===== config.mk =====
export PLATFORM = asap7
export DESIGN_NAME = calc_seg_top
export DESIGN_NICKNAME = d
export VERILOG_FILES = /design/src/rtl/calc_seg_top.sv
export SDC_FILE = /design/constraint.sdc
export NUM_CORES = 1
export LEC_CHECK = 0
export BUFFER_PORTS_ARGS = -buffer_cell BUFx4_ASAP7_75t_R
export CORE_ASPECT_RATIO = 1.75
export CORE_UTILIZATION = 58
export CORNER = TC
export DETAILED_ROUTE_END_ITERATION = 8
export PLACE_DENSITY_LB_ADDON = 0.2
export SETUP_SLACK_MARGIN = 50.0
export SYNTH_ARGS = -nofsm -noshare
export SYNTH_HDL_FRONTEND = slang
export SYNTH_SLANG_ARGS = --single-unit

===== constraint.sdc =====
# times in ps, capacitances in fF
create_clock -name clk -period 685 [get_ports clk]
set_input_delay 102.75 -clock clk [delete_from_list [all_inputs] [get_ports clk]]
set_output_delay 102.75 -clock clk [all_outputs]
set_load 5 [all_outputs]

===== src/rtl/calc_seg_top.sv =====
// calc_seg_top: accumulator calculator with a multiplexed 7-segment hex display.
//   acc (2*WIDTH bits) is updated as acc <= acc op num1 on a go pulse.
//   ADD/SUB/AND/OR/XOR/SHL complete on the go edge; MUL (shift-add, WIDTH
//   cycles) and DIV (restoring, 2*WIDTH cycles) run iteratively with busy high.
//   Divide by zero sets acc to all-ones and raises the sticky err flag.
// Ports:
//   clk, rst      clock and synchronous active-high reset
//   op[2:0]       0 ADD, 1 SUB, 2 AND, 3 OR, 4 XOR, 5 SHL, 6 MUL, 7 DIV
//   num1          right operand, zero-extended to the accumulator width
//   go, clr       single-cycle command pulses (clr has priority over go)
//   busy, err     MUL/DIV in progress; sticky divide-by-zero flag
//   ans, seg      active-low digit enables and segments {g,f,e,d,c,b,a}
module calc_seg_top #(
  parameter int unsigned WIDTH    = 8,
  parameter int unsigned DIGITS   = 4,
  parameter int unsigned SCAN_DIV = 100000
) (
  input  logic              clk,
  input  logic              rst,
  input  logic [2:0]        op,
  input  logic [WIDTH-1:0]  num1,
  input  logic              go,
  input  logic              clr,
  output logic              busy,
  output logic              err,
  output logic [DIGITS-1:0] ans,
  output logic [6:0]        seg
);

  localparam int unsigned RW = 2 * WIDTH;
  localparam int unsigned CW = $clog2(RW + 1);
  localparam int unsigned SW = (SCAN_DIV > 1) ? $clog2(SCAN_DIV) : 1;
  localparam int unsigned DW = (DIGITS > 1) ? $clog2(DIGITS) : 1;

  localparam logic [CW-1:0] MUL_LAST  = CW'(WIDTH - 1);
  localparam logic [CW-1:0] DIV_LAST  = CW'(RW - 1);
  localparam logic [SW-1:0] SCAN_LAST = SW'(SCAN_DIV - 1);
  localparam logic [DW-1:0] DIG_LAST  = DW'(DIGITS - 1);
  localparam logic [RW-1:0] RW_VAL    = RW'(RW);

  typedef enum logic [1:0] {S_IDLE, S_MUL, S_DIV} state_t;
  typedef enum logic [2:0] {
    OP_ADD, OP_SUB, OP_AND, OP_OR, OP_XOR, OP_SHL, OP_MUL, OP_DIV
  } op_t;

  state_t           state_q, state_d;
  logic [RW-1:0]    acc_q, acc_d;
  logic             err_q, err_d;
  logic [CW-1:0]    cnt_q, cnt_d;
  // opa: multiplicand (MUL) or dividend shifting out / quotient shifting in (DIV)
  // opb: partial product (MUL) or partial remainder (DIV)
  // opc: remaining multiplier bits (MUL) or divisor (DIV)
  logic [RW-1:0]    opa_q, opa_d;
  logic [RW-1:0]    opb_q, opb_d;
  logic [WIDTH-1:0] opc_q, opc_d;
  logic [SW-1:0]    scan_q, scan_d;
  logic [DW-1:0]    dig_q, dig_d;

  logic [RW-1:0] b_ext;
  logic [RW-1:0] divisor_ext;
  logic [RW-1:0] prod_nx;
  logic [RW-1:0] rem_sh;
  logic          q_bit;
  logic [3:0]    nib;

  always_comb begin
    state_d = state_q;
    acc_d   = acc_q;
    err_d   = err_q;
    cnt_d   = cnt_q;
    opa_d   = opa_q;
    opb_d   = opb_q;
    opc_d   = opc_q;

    b_ext       = {{WIDTH{1'b0}}, num1};
    divisor_ext = {{WIDTH{1'b0}}, opc_q};
    prod_nx     = opb_q + (opc_q[0] ? opa_q : '0);
    rem_sh      = {opb_q[RW-2:0], opa_q[RW-1]};
    q_bit       = (rem_sh >= divisor_ext);

    if (clr) begin
      acc_d   = '0;
      err_d   = 1'b0;
      state_d = S_IDLE;
    end else begin
      unique case (state_q)
        S_IDLE: begin
          if (go) begin
            unique case (op_t'(op))
              OP_ADD: acc_d = acc_q + b_ext;
              OP_SUB: acc_d = acc_q - b_ext;
              OP_AND: acc_d = acc_q & b_ext;
              OP_OR:  acc_d = acc_q | b_ext;
              OP_XOR: acc_d = acc_q ^ b_ext;
              OP_SHL: acc_d = (b_ext >= RW_VAL) ? '0 : (acc_q << num1);
              OP_MUL: begin
                opa_d   = acc_q;
                opb_d   = '0;
                opc_d   = num1;
                cnt_d   = '0;
                state_d = S_MUL;
              end
              OP_DIV: begin
                if (num1 == '0) begin
                  acc_d = '1;
                  err_d = 1'b1;
                end else begin
                  opa_d   = acc_q;
                  opb_d   = '0;
                  opc_d   = num1;
                  cnt_d   = '0;
                  state_d = S_DIV;
                end
              end
              default: ;
            endcase
          end
        end
        S_MUL: begin
          // The last edge commits the sum including the final multiplier bit,
          // so the result lands in acc without an extra cycle.
          opb_d = prod_nx;
          opa_d = opa_q << 1;
          opc_d = opc_q >> 1;
          cnt_d = cnt_q + 1'b1;
          if (cnt_q == MUL_LAST) begin
            acc_d   = prod_nx;
            state_d = S_IDLE;
          end
        end
        S_DIV: begin
          opb_d = q_bit ? (rem_sh - divisor_ext) : rem_sh;
          opa_d = {opa_q[RW-2:0], q_bit};
          cnt_d = cnt_q + 1'b1;
          if (cnt_q == DIV_LAST) begin
            acc_d   = {opa_q[RW-2:0], q_bit};
            state_d = S_IDLE;
          end
        end
        default: state_d = S_IDLE;
      endcase
    end
  end

  always_comb begin
    scan_d = scan_q;
    dig_d  = dig_q;
    if (scan_q == SCAN_LAST) begin
      scan_d = '0;
      dig_d  = (dig_q == DIG_LAST) ? '0 : dig_q + 1'b1;
    end else begin
      scan_d = scan_q + 1'b1;
    end
  end

  always_ff @(posedge clk) begin
    if (rst) begin
      state_q <= S_IDLE;
      acc_q   <= '0;
      err_q   <= 1'b0;
      cnt_q   <= '0;
      opa_q   <= '0;
      opb_q   <= '0;
      opc_q   <= '0;
      scan_q  <= '0;
      dig_q   <= '0;
    end else begin
      state_q <= state_d;
      acc_q   <= acc_d;
      err_q   <= err_d;
      cnt_q   <= cnt_d;
      opa_q   <= opa_d;
      opb_q   <= opb_d;
      opc_q   <= opc_d;
      scan_q  <= scan_d;
      dig_q   <= dig_d;
    end
  end

  assign busy = (state_q != S_IDLE);
  assign err  = err_q;

  always_comb begin
    ans = '1;
    for (int unsigned i = 0; i < DIGITS; i++) begin
      ans[i] = (dig_q != DW'(i));
    end
  end

  always_comb begin
    nib = acc_q[4*dig_q +: 4];
    seg = 7'b1111111;
    if (err_q) begin
      seg = 7'b0000110;
    end else begin
      unique case (nib)
        4'h0: seg = 7'b1000000;
        4'h1: seg = 7'b1111001;
        4'h2: seg = 7'b0100100;
        4'h3: seg = 7'b0110000;
        4'h4: seg = 7'b0011001;
        4'h5: seg = 7'b0010010;
        4'h6: seg = 7'b0000010;
        4'h7: seg = 7'b1111000;
        4'h8: seg = 7'b0000000;
        4'h9: seg = 7'b0010000;
        4'hA: seg = 7'b0001000;
        4'hB: seg = 7'b0000011;
        4'hC: seg = 7'b1000110;
        4'hD: seg = 7'b0100001;
        4'hE: seg = 7'b0000110;
        4'hF: seg = 7'b0001110;
        default: seg = 7'b1111111;
      endcase
    end
  end

endmodule


==> results.md, run 1 <==
- Synth cell types: 42
- Finish-stage setup viols: 0
- Share of cells above drive strength 1: 0.359
- Cell count after synthesis: 1128
- Lkg Pwr: 0.120 uW
- Via count: 10400
- #FFs+latches synth: 83
- CP required: approximately 740 ps
- Final #Nets: 1104
- CTS tree: built
- Hpwl dp: around 2.4 mm
- Register area share after synthesis: 0.184
- DRC violation count after routing: 0
- GRT Total Usage: 0.130
- Final WS setup: around 90 ps
- Max-slew violation count: 0
- Post-CTS Resized: 0
- Worst path cell trace: BUFx3 -> INVx1 -> AND2x2 -> FAx1 -> INVx1 -> MAJx2 -> MAJx2 -> AO221x1 -> AO22x1 -> AND3x1 -> NAND3x1 -> BUFx3 -> NAND2x1 -> XNOR2x2 -> OA211x2 -> AOI211x1
- Die footprint: 293 sq um
- Min-Delay Path Class: flop to flop
- Pwr Total: 443 uW
- Worst hold path cell count: 1
- Core Box Area: 224 sq um
- Final setup TNS: 0 ps
- Slew headroom: 0.333
- Final cycle utilization of the critical path: 0.865
- Initial Util: 0.587
- Clk buf depth: 2
- Syn-to-layout area delta: 1.99%
- Critical Path Fanout Max: 26
- Warnings, synthesis: 1
- I/O Pins: 28
- FILL cells: 1314
- Place WS: ~64 ps
- Num CTS Buffers: 9
- Crit path capture type: flop
- FMAX: 1690 MHz
- Comb power frac: 0.393
- RePlAce Congestion: 0.584
- Final hold violation count: 0
- H-tree levels: 3
- Initial DRC count: 337
- Post-Syn Area per Cell: 0.116 sq um
- PD cells: ~3300 mW/mm^2
- Vias/cell: 8.48
- Arr. time, crit path: 646 ps
- ANT cells: 0
- Reg area: 24.2 sq um
- Clock Power Share: 0.219
- Slew @ Worst Pin: 213 ps
- Reg2reg path depth: 16
- Crit start category: flop
- Synth top area share: 0.184
- Fin cells: 1230
- Top area cells in the synthesized netlist: DFFHQNx1 18%, AO21x1 7.9%, OA211x2 7.6%
- Int Power: 289 uW
- Largest net degree at the start of global routing: 43
- # rows: 73
- Sw frac: 0.347
- Drt first pass iters: 4
- Sink Count: 83
- Root buffer cell: BUFx4
- Multi-input logic area: approximately 95 sq um
- Wire per inst: 2.61 um
- Crit Path Class: flop to flop
- Clock skew: 3.37 ps
- Worst skew pair latency: 67 ps
- Die width: 13.4 um
- Die H: between 20 and 25 um
- Port bufs: 27
- Post-Place Cells: 1214
- Grt ovf: 0
- Worst path slowest cell: DFFHQNx1
- Clk pin slew, worst setup/hold paths: around 25 ps
- Sequential Power Share: 0.388
- Number of global-route vias before repair: 9378
- Delay of the slowest critical-path stage: 67 ps
- First-pass GRT wire length: 4.81 mm
- Max-cap violations: 0
- Synthesized area: 131 sq um
- Unrepaired setup endpoints after global routing: no
- Area leader, netlist: DFFHQNx1
- Antenna Nets Post-Route: 0
- Run status: finished, final reports clean
- Switching pwr: around 150 uW
- Routed wire length: 3.21 mm
- Minimum clock period: about 590 ps
- Maximum VDD drop: 1050 uV
- Syn_nets: 1150
[cell families (layout without fill, tap and decap cells)]
family	after synthesis	after routing	synth area share
AO/OA/AOI/OAI	396	396	0.362
XOR/XNOR	76	76	0.0933
adder cells (fa/ha/maj)	23	23	0.0269
buffers and inverters	193	149	0.0885
flip-flops	83	83	0.184
AND/OR/NAND/NOR	357	357	0.245
[layer usage]
metal / wire [um] / global-route usage
M5: 163 / 0.0515
M6: 0 / 0
M4: 208 / 0.0201
M3: 1850 / 0.316
M2: 984 / 0.236
M7: 0 / 0
[synthesized netlist by cell type, drive strengths merged]
cell / n
AND2: 67
AND3: 43
AND4: 15
AND5: 3
AO21: 120
AO211: 3
AO22: 9
AO221: 30
AO222: 3
AO31: 6
AO32: 19
AOI21: 18
AOI211: 29
AOI22: 3
AOI221: 2
BUF: 99
DFFHQN: 83
FA: 7
INV: 94
MAJ: 16
NAND2: 79
NAND3: 4
NOR2: 44
NOR3: 1
OA21: 35
OA211: 86
OA22: 2
OA31: 9
OA33: 3
OAI21: 18
OAI22: 1
OR2: 29
OR3: 55
OR4: 14
OR5: 3
XNOR2: 58
XOR2: 18
[cell usage in the layout (no fill, tap or decap), drive strengths merged, types with 14 or more instances in the layout]
cell	instances
AND2	67
AND3	43
AND4	15
AO21	120
AO221	30
AO32	19
AOI21	18
AOI211	29
BUF	54
DFFHQN	83
INV	95
MAJ	16
NAND2	79
NOR2	44
OA21	35
OA211	86
OAI21	18
OR2	29
OR3	55
OR4	14
XNOR2	58
XOR2	18
[metrics by stage]
stage	hold WS (ps)	util	area (sq um)
floorplan	59.2	-	132
global placement	61.9	0.590	132
detailed placement	62.1	0.590	132
CTS	62.0	0.598	134
global route	63.3	0.599	134
finish	62.3	0.599	134
[layout make-up]
class / count / area share
clock buffers: 12 / 0.0122
clock inverters: 1 / 0.000545
inverters: 94 / 0.0309
multi-input cells: 852 / 0.713
flip-flops and latches: 83 / 0.181
well taps: 146 / 0.0318
repair buffers: 42 / 0.0308
[state kept, by name (all words and copies together) (netlist names)]
signal	cells
dig_q	2
cnt_q	5
opb_q	16
state_q	2
acc_q	16
opc_q	8
opa_q	16
scan_q	17
err	1
[path summary, 6_finish.rpt]
check / start / slack (ps) / end
min: opc_q[1]$_SDFFE_PP0P_ / 62 / opc_q[1]$_SDFFE_PP0P_
max: opc_q[0]$_SDFFE_PP0P_ / 93 / opb_q[0]$_SDFFE_PP0P_
min reg2reg: opc_q[1]$_SDFFE_PP0P_ / 62 / opc_q[1]$_SDFFE_PP0P_
max reg2reg: opc_q[0]$_SDFFE_PP0P_ / 93 / opb_q[0]$_SDFFE_PP0P_
[worst max-delay path: cells and delay by family (launching register included)]
kind	cells	cell delay (ps)
DFF	1	67
xor gates and xnor gates	1	26
adders and majority gates	3	92
buffers and inverters	4	136
AOI/OAI and AO/OA	4	116
and+or+nand+nor	4	131
[power by group through the flow]
stage	sequential, uW	clock, uW	combinational, uW
after floorplan	167	0	165
after global placement	178	0	172
after detailed placement	178	0	172
after CTS	171	97.6	173
after global routing	172	102	180
final	172	96.8	174
[what timing repair did]
action | 4_1_cts | 5_1_grt
endpoints found under the hold margin | 0 | 0
setup endpoints to repair | 0 | 4
setup buffers | 0 | 3
hold buffers | 0 | 0
Power figures use the tool's default switching activity.
==> inputs of run 2 (changes only) <==
Settings changed: REMOVE_ABC_BUFFERS set to 1.
==> run 2 against run 1 <==
Net effect:
- largest cell class unchanged
- utilization increased by 0.22 points
- global-route usage decreased by 0.21 points
- power rose by 2.1%
==> results.md, run 2 (synthesized netlist as in run 1, its figures left out) <==
- Hold_buf cts: 0 (unchanged)
- Crit Path Class: flop to flop
- Drt first pass iters: 4 (unchanged)
- Commonest non-fill, non-tap cells in the layout: 119 x AO21x1, 93 x INVx1, 86 x OA211x2, 83 x DFFHQNx1, 79 x NAND2x1
- Arr. time, crit path: 663 ps (+17 ps)
- H-tree levels: 3 (unchanged)
- Clock skew: 5.48 ps (+2.12 ps)
- Slew headroom: 0.345 (+0.0114)
- Initial DRC count: 324 (-3.9%)
- DRC violation count after routing: 0 (unchanged)
- Final hold slack: 64.5 ps (+2.16 ps)
- Slew @ Worst Pin: 210 ps (-3.64 ps)
- Syn-to-layout area delta: 2.37%
- Hpwl dp: 2.38 mm (-2.8%)
- Clk pin slew, worst setup/hold paths: 28 ps (+3 ps)
- GRT Total Usage: 0.128 (-0.00205)
- FMAX: 1640 MHz (-2.6%)
- Sink Count: 83 (unchanged)
- M4 Use GR: 0.0176 (-0.00259)
- Finish-stage setup viols: 0 (unchanged)
- CP required: 740 ps (about the same)
- Clk buf depth: 2 (unchanged)
- Root buffer cell: BUFx4
- Largest net degree at the start of global routing: 35 (-19%)
- Final setup TNS: 0 ps (unchanged)
- Num CTS Buffers: 9 (unchanged)
- CTS tree: built
- Max reg flops: 17 (unchanged)
- Min-Delay Path Class: flop to flop
- Run status: finished, final reports clean
- RePlAce Congestion: 0.581 (-0.43%)
- Unrepaired setup endpoints after global routing: no
- First-pass GRT wire length: 4.81 mm (about the same)
- Critical Path Fanout Max: 5 (-81%)
- Die width: 13.4 um (unchanged)
- Via count: 10300 (-1.5%)
- Die H: 21.9 um (unchanged)
- Port bufs: 27 (unchanged)
- Antenna Nets Post-Route: 0 (unchanged)
- Final hold violation count: 0 (unchanged)
- Core Box Area: 224 sq um (unchanged)
- Number of global-route vias before repair: 9358 (-0.21%)
- ANT cells: 0 (unchanged)
- Worst skew pair latency: 69 ps (+2 ps)
- M3 usage: 0.312 (-0.00410)
- Vias/cell: 8.31 (-2.0%)
- Routed wire length: 3.10 mm (-3.3%)
- Die footprint: 293 sq um (unchanged)
- Grt peak-use layer: M3
- Largest register by flop count: scan_q
- # rows: 73 (unchanged)
- Final #Nets: 1107 (+0.27%)
- Lkg Pwr: 0.121 uW (+0.39%)
- Minimum clock period: 608 ps (+15.9 ps)
- Max-cap violations: 0 (unchanged)
- Share of cells above drive strength 1: 0.361 (+0.00261)
- Initial Util: 0.587 (unchanged)
- Max-slew violation count: 0 (unchanged)
- Post-CTS Resized: 0 (unchanged)
- Crit start category: flop
- Maximum VDD drop: 1400 uV (+33%)
- Commonest non-fill, non-tap cell in the layout: AO21x1
- PD cells: 3360 mW/mm^2 (+1.7%)
- Crit path capture type: flop
- Wire per inst: 2.51 um (-3.8%)
- Final cycle utilization of the critical path: 0.888 (+0.0232)
- Grt ovf: 0 (unchanged)
- GR Util M2: 0.247 (+0.0118)
- I/O Pins: 28 (unchanged)
[run 2: changes by cell type in the layout (fill, tap and decap cells not counted), sizes merged]
cell and change:
BUF +5, INV +1
[run 2: per-layer routing]
metal	vias up	wire length, um
M1	3948	-
M2	5724	1010
M3	527	1810
M4	78	190
M5	0	92
M6	0	0
M7	-	0
[run 2: what timing repair did]
item,in CTS,in global routing
endpoints found under the hold margin,0,0
setup buffers,0,2
setup endpoints to repair,0,4
[run 2: critical path: stages (launching register included)]
cell and delay, ps:
DFFHQNx1 82, OR3x1 30, INVx1 13, FAx1 48
FAx1 52, INVx1 36, AOI211x1 34, OA31x2 36
AO221x1 39, OA211x2 40, OR4x1 37, AO22x1 37
AO21x1 27, XOR2x2 32, AND2x2 21, OA211x2 26
[run 2: power by group]
| part | internal, uW | leakage [uW] | switching, uW |
|---|---|---|---|
| Combinational | 89.1 | 0.0997 | 85.4 |
| Sequential | 154 | 0.0184 | 18.0 |
| Clock | 52.1 | 0.00259 | 53.5 |
| Total | 295 | 0.121 | 157 |
[run 2: final timing paths]
| path | slack [ps] | depth (start not counted) | to | from |
|---|---|---|---|---|
| max | 77 | 15 | opb_q[13]$_SDFFE_PP0P_ | opb_q[0]$_SDFFE_PP0P_ |
| min | 64 | 1 | opc_q[1]$_SDFFE_PP0P_ | opc_q[1]$_SDFFE_PP0P_ |
| max reg2reg | 77 | 15 | opb_q[13]$_SDFFE_PP0P_ | opb_q[0]$_SDFFE_PP0P_ |
| min reg2reg | 64 | 1 | opc_q[1]$_SDFFE_PP0P_ | opc_q[1]$_SDFFE_PP0P_ |
[run 2: through the flow]
step,utilization,total power (uW),std cells,setup WS [ps],instance area [sq um]
final,0.601,452,1236,76.7,134
after global routing,0.601,462,1236,51.8,134
after CTS,0.600,450,1234,58.7,134
after detailed placement,0.591,350,1218,59.6,132
after global placement,0.591,349,1218,68.9,132
after floorplan,-,316,1029,-19.4,124
[run 2: final cells by class]
type                       instances  area [sq um]
clock buffer                      14          1.87
fill                            1297          89.1
inverter                          94          4.13
timing repair buffer              45          4.33
clock inverter                     2         0.146
multi-input combinational        852          95.4
sequential                        83          24.2
tap                              146          4.26
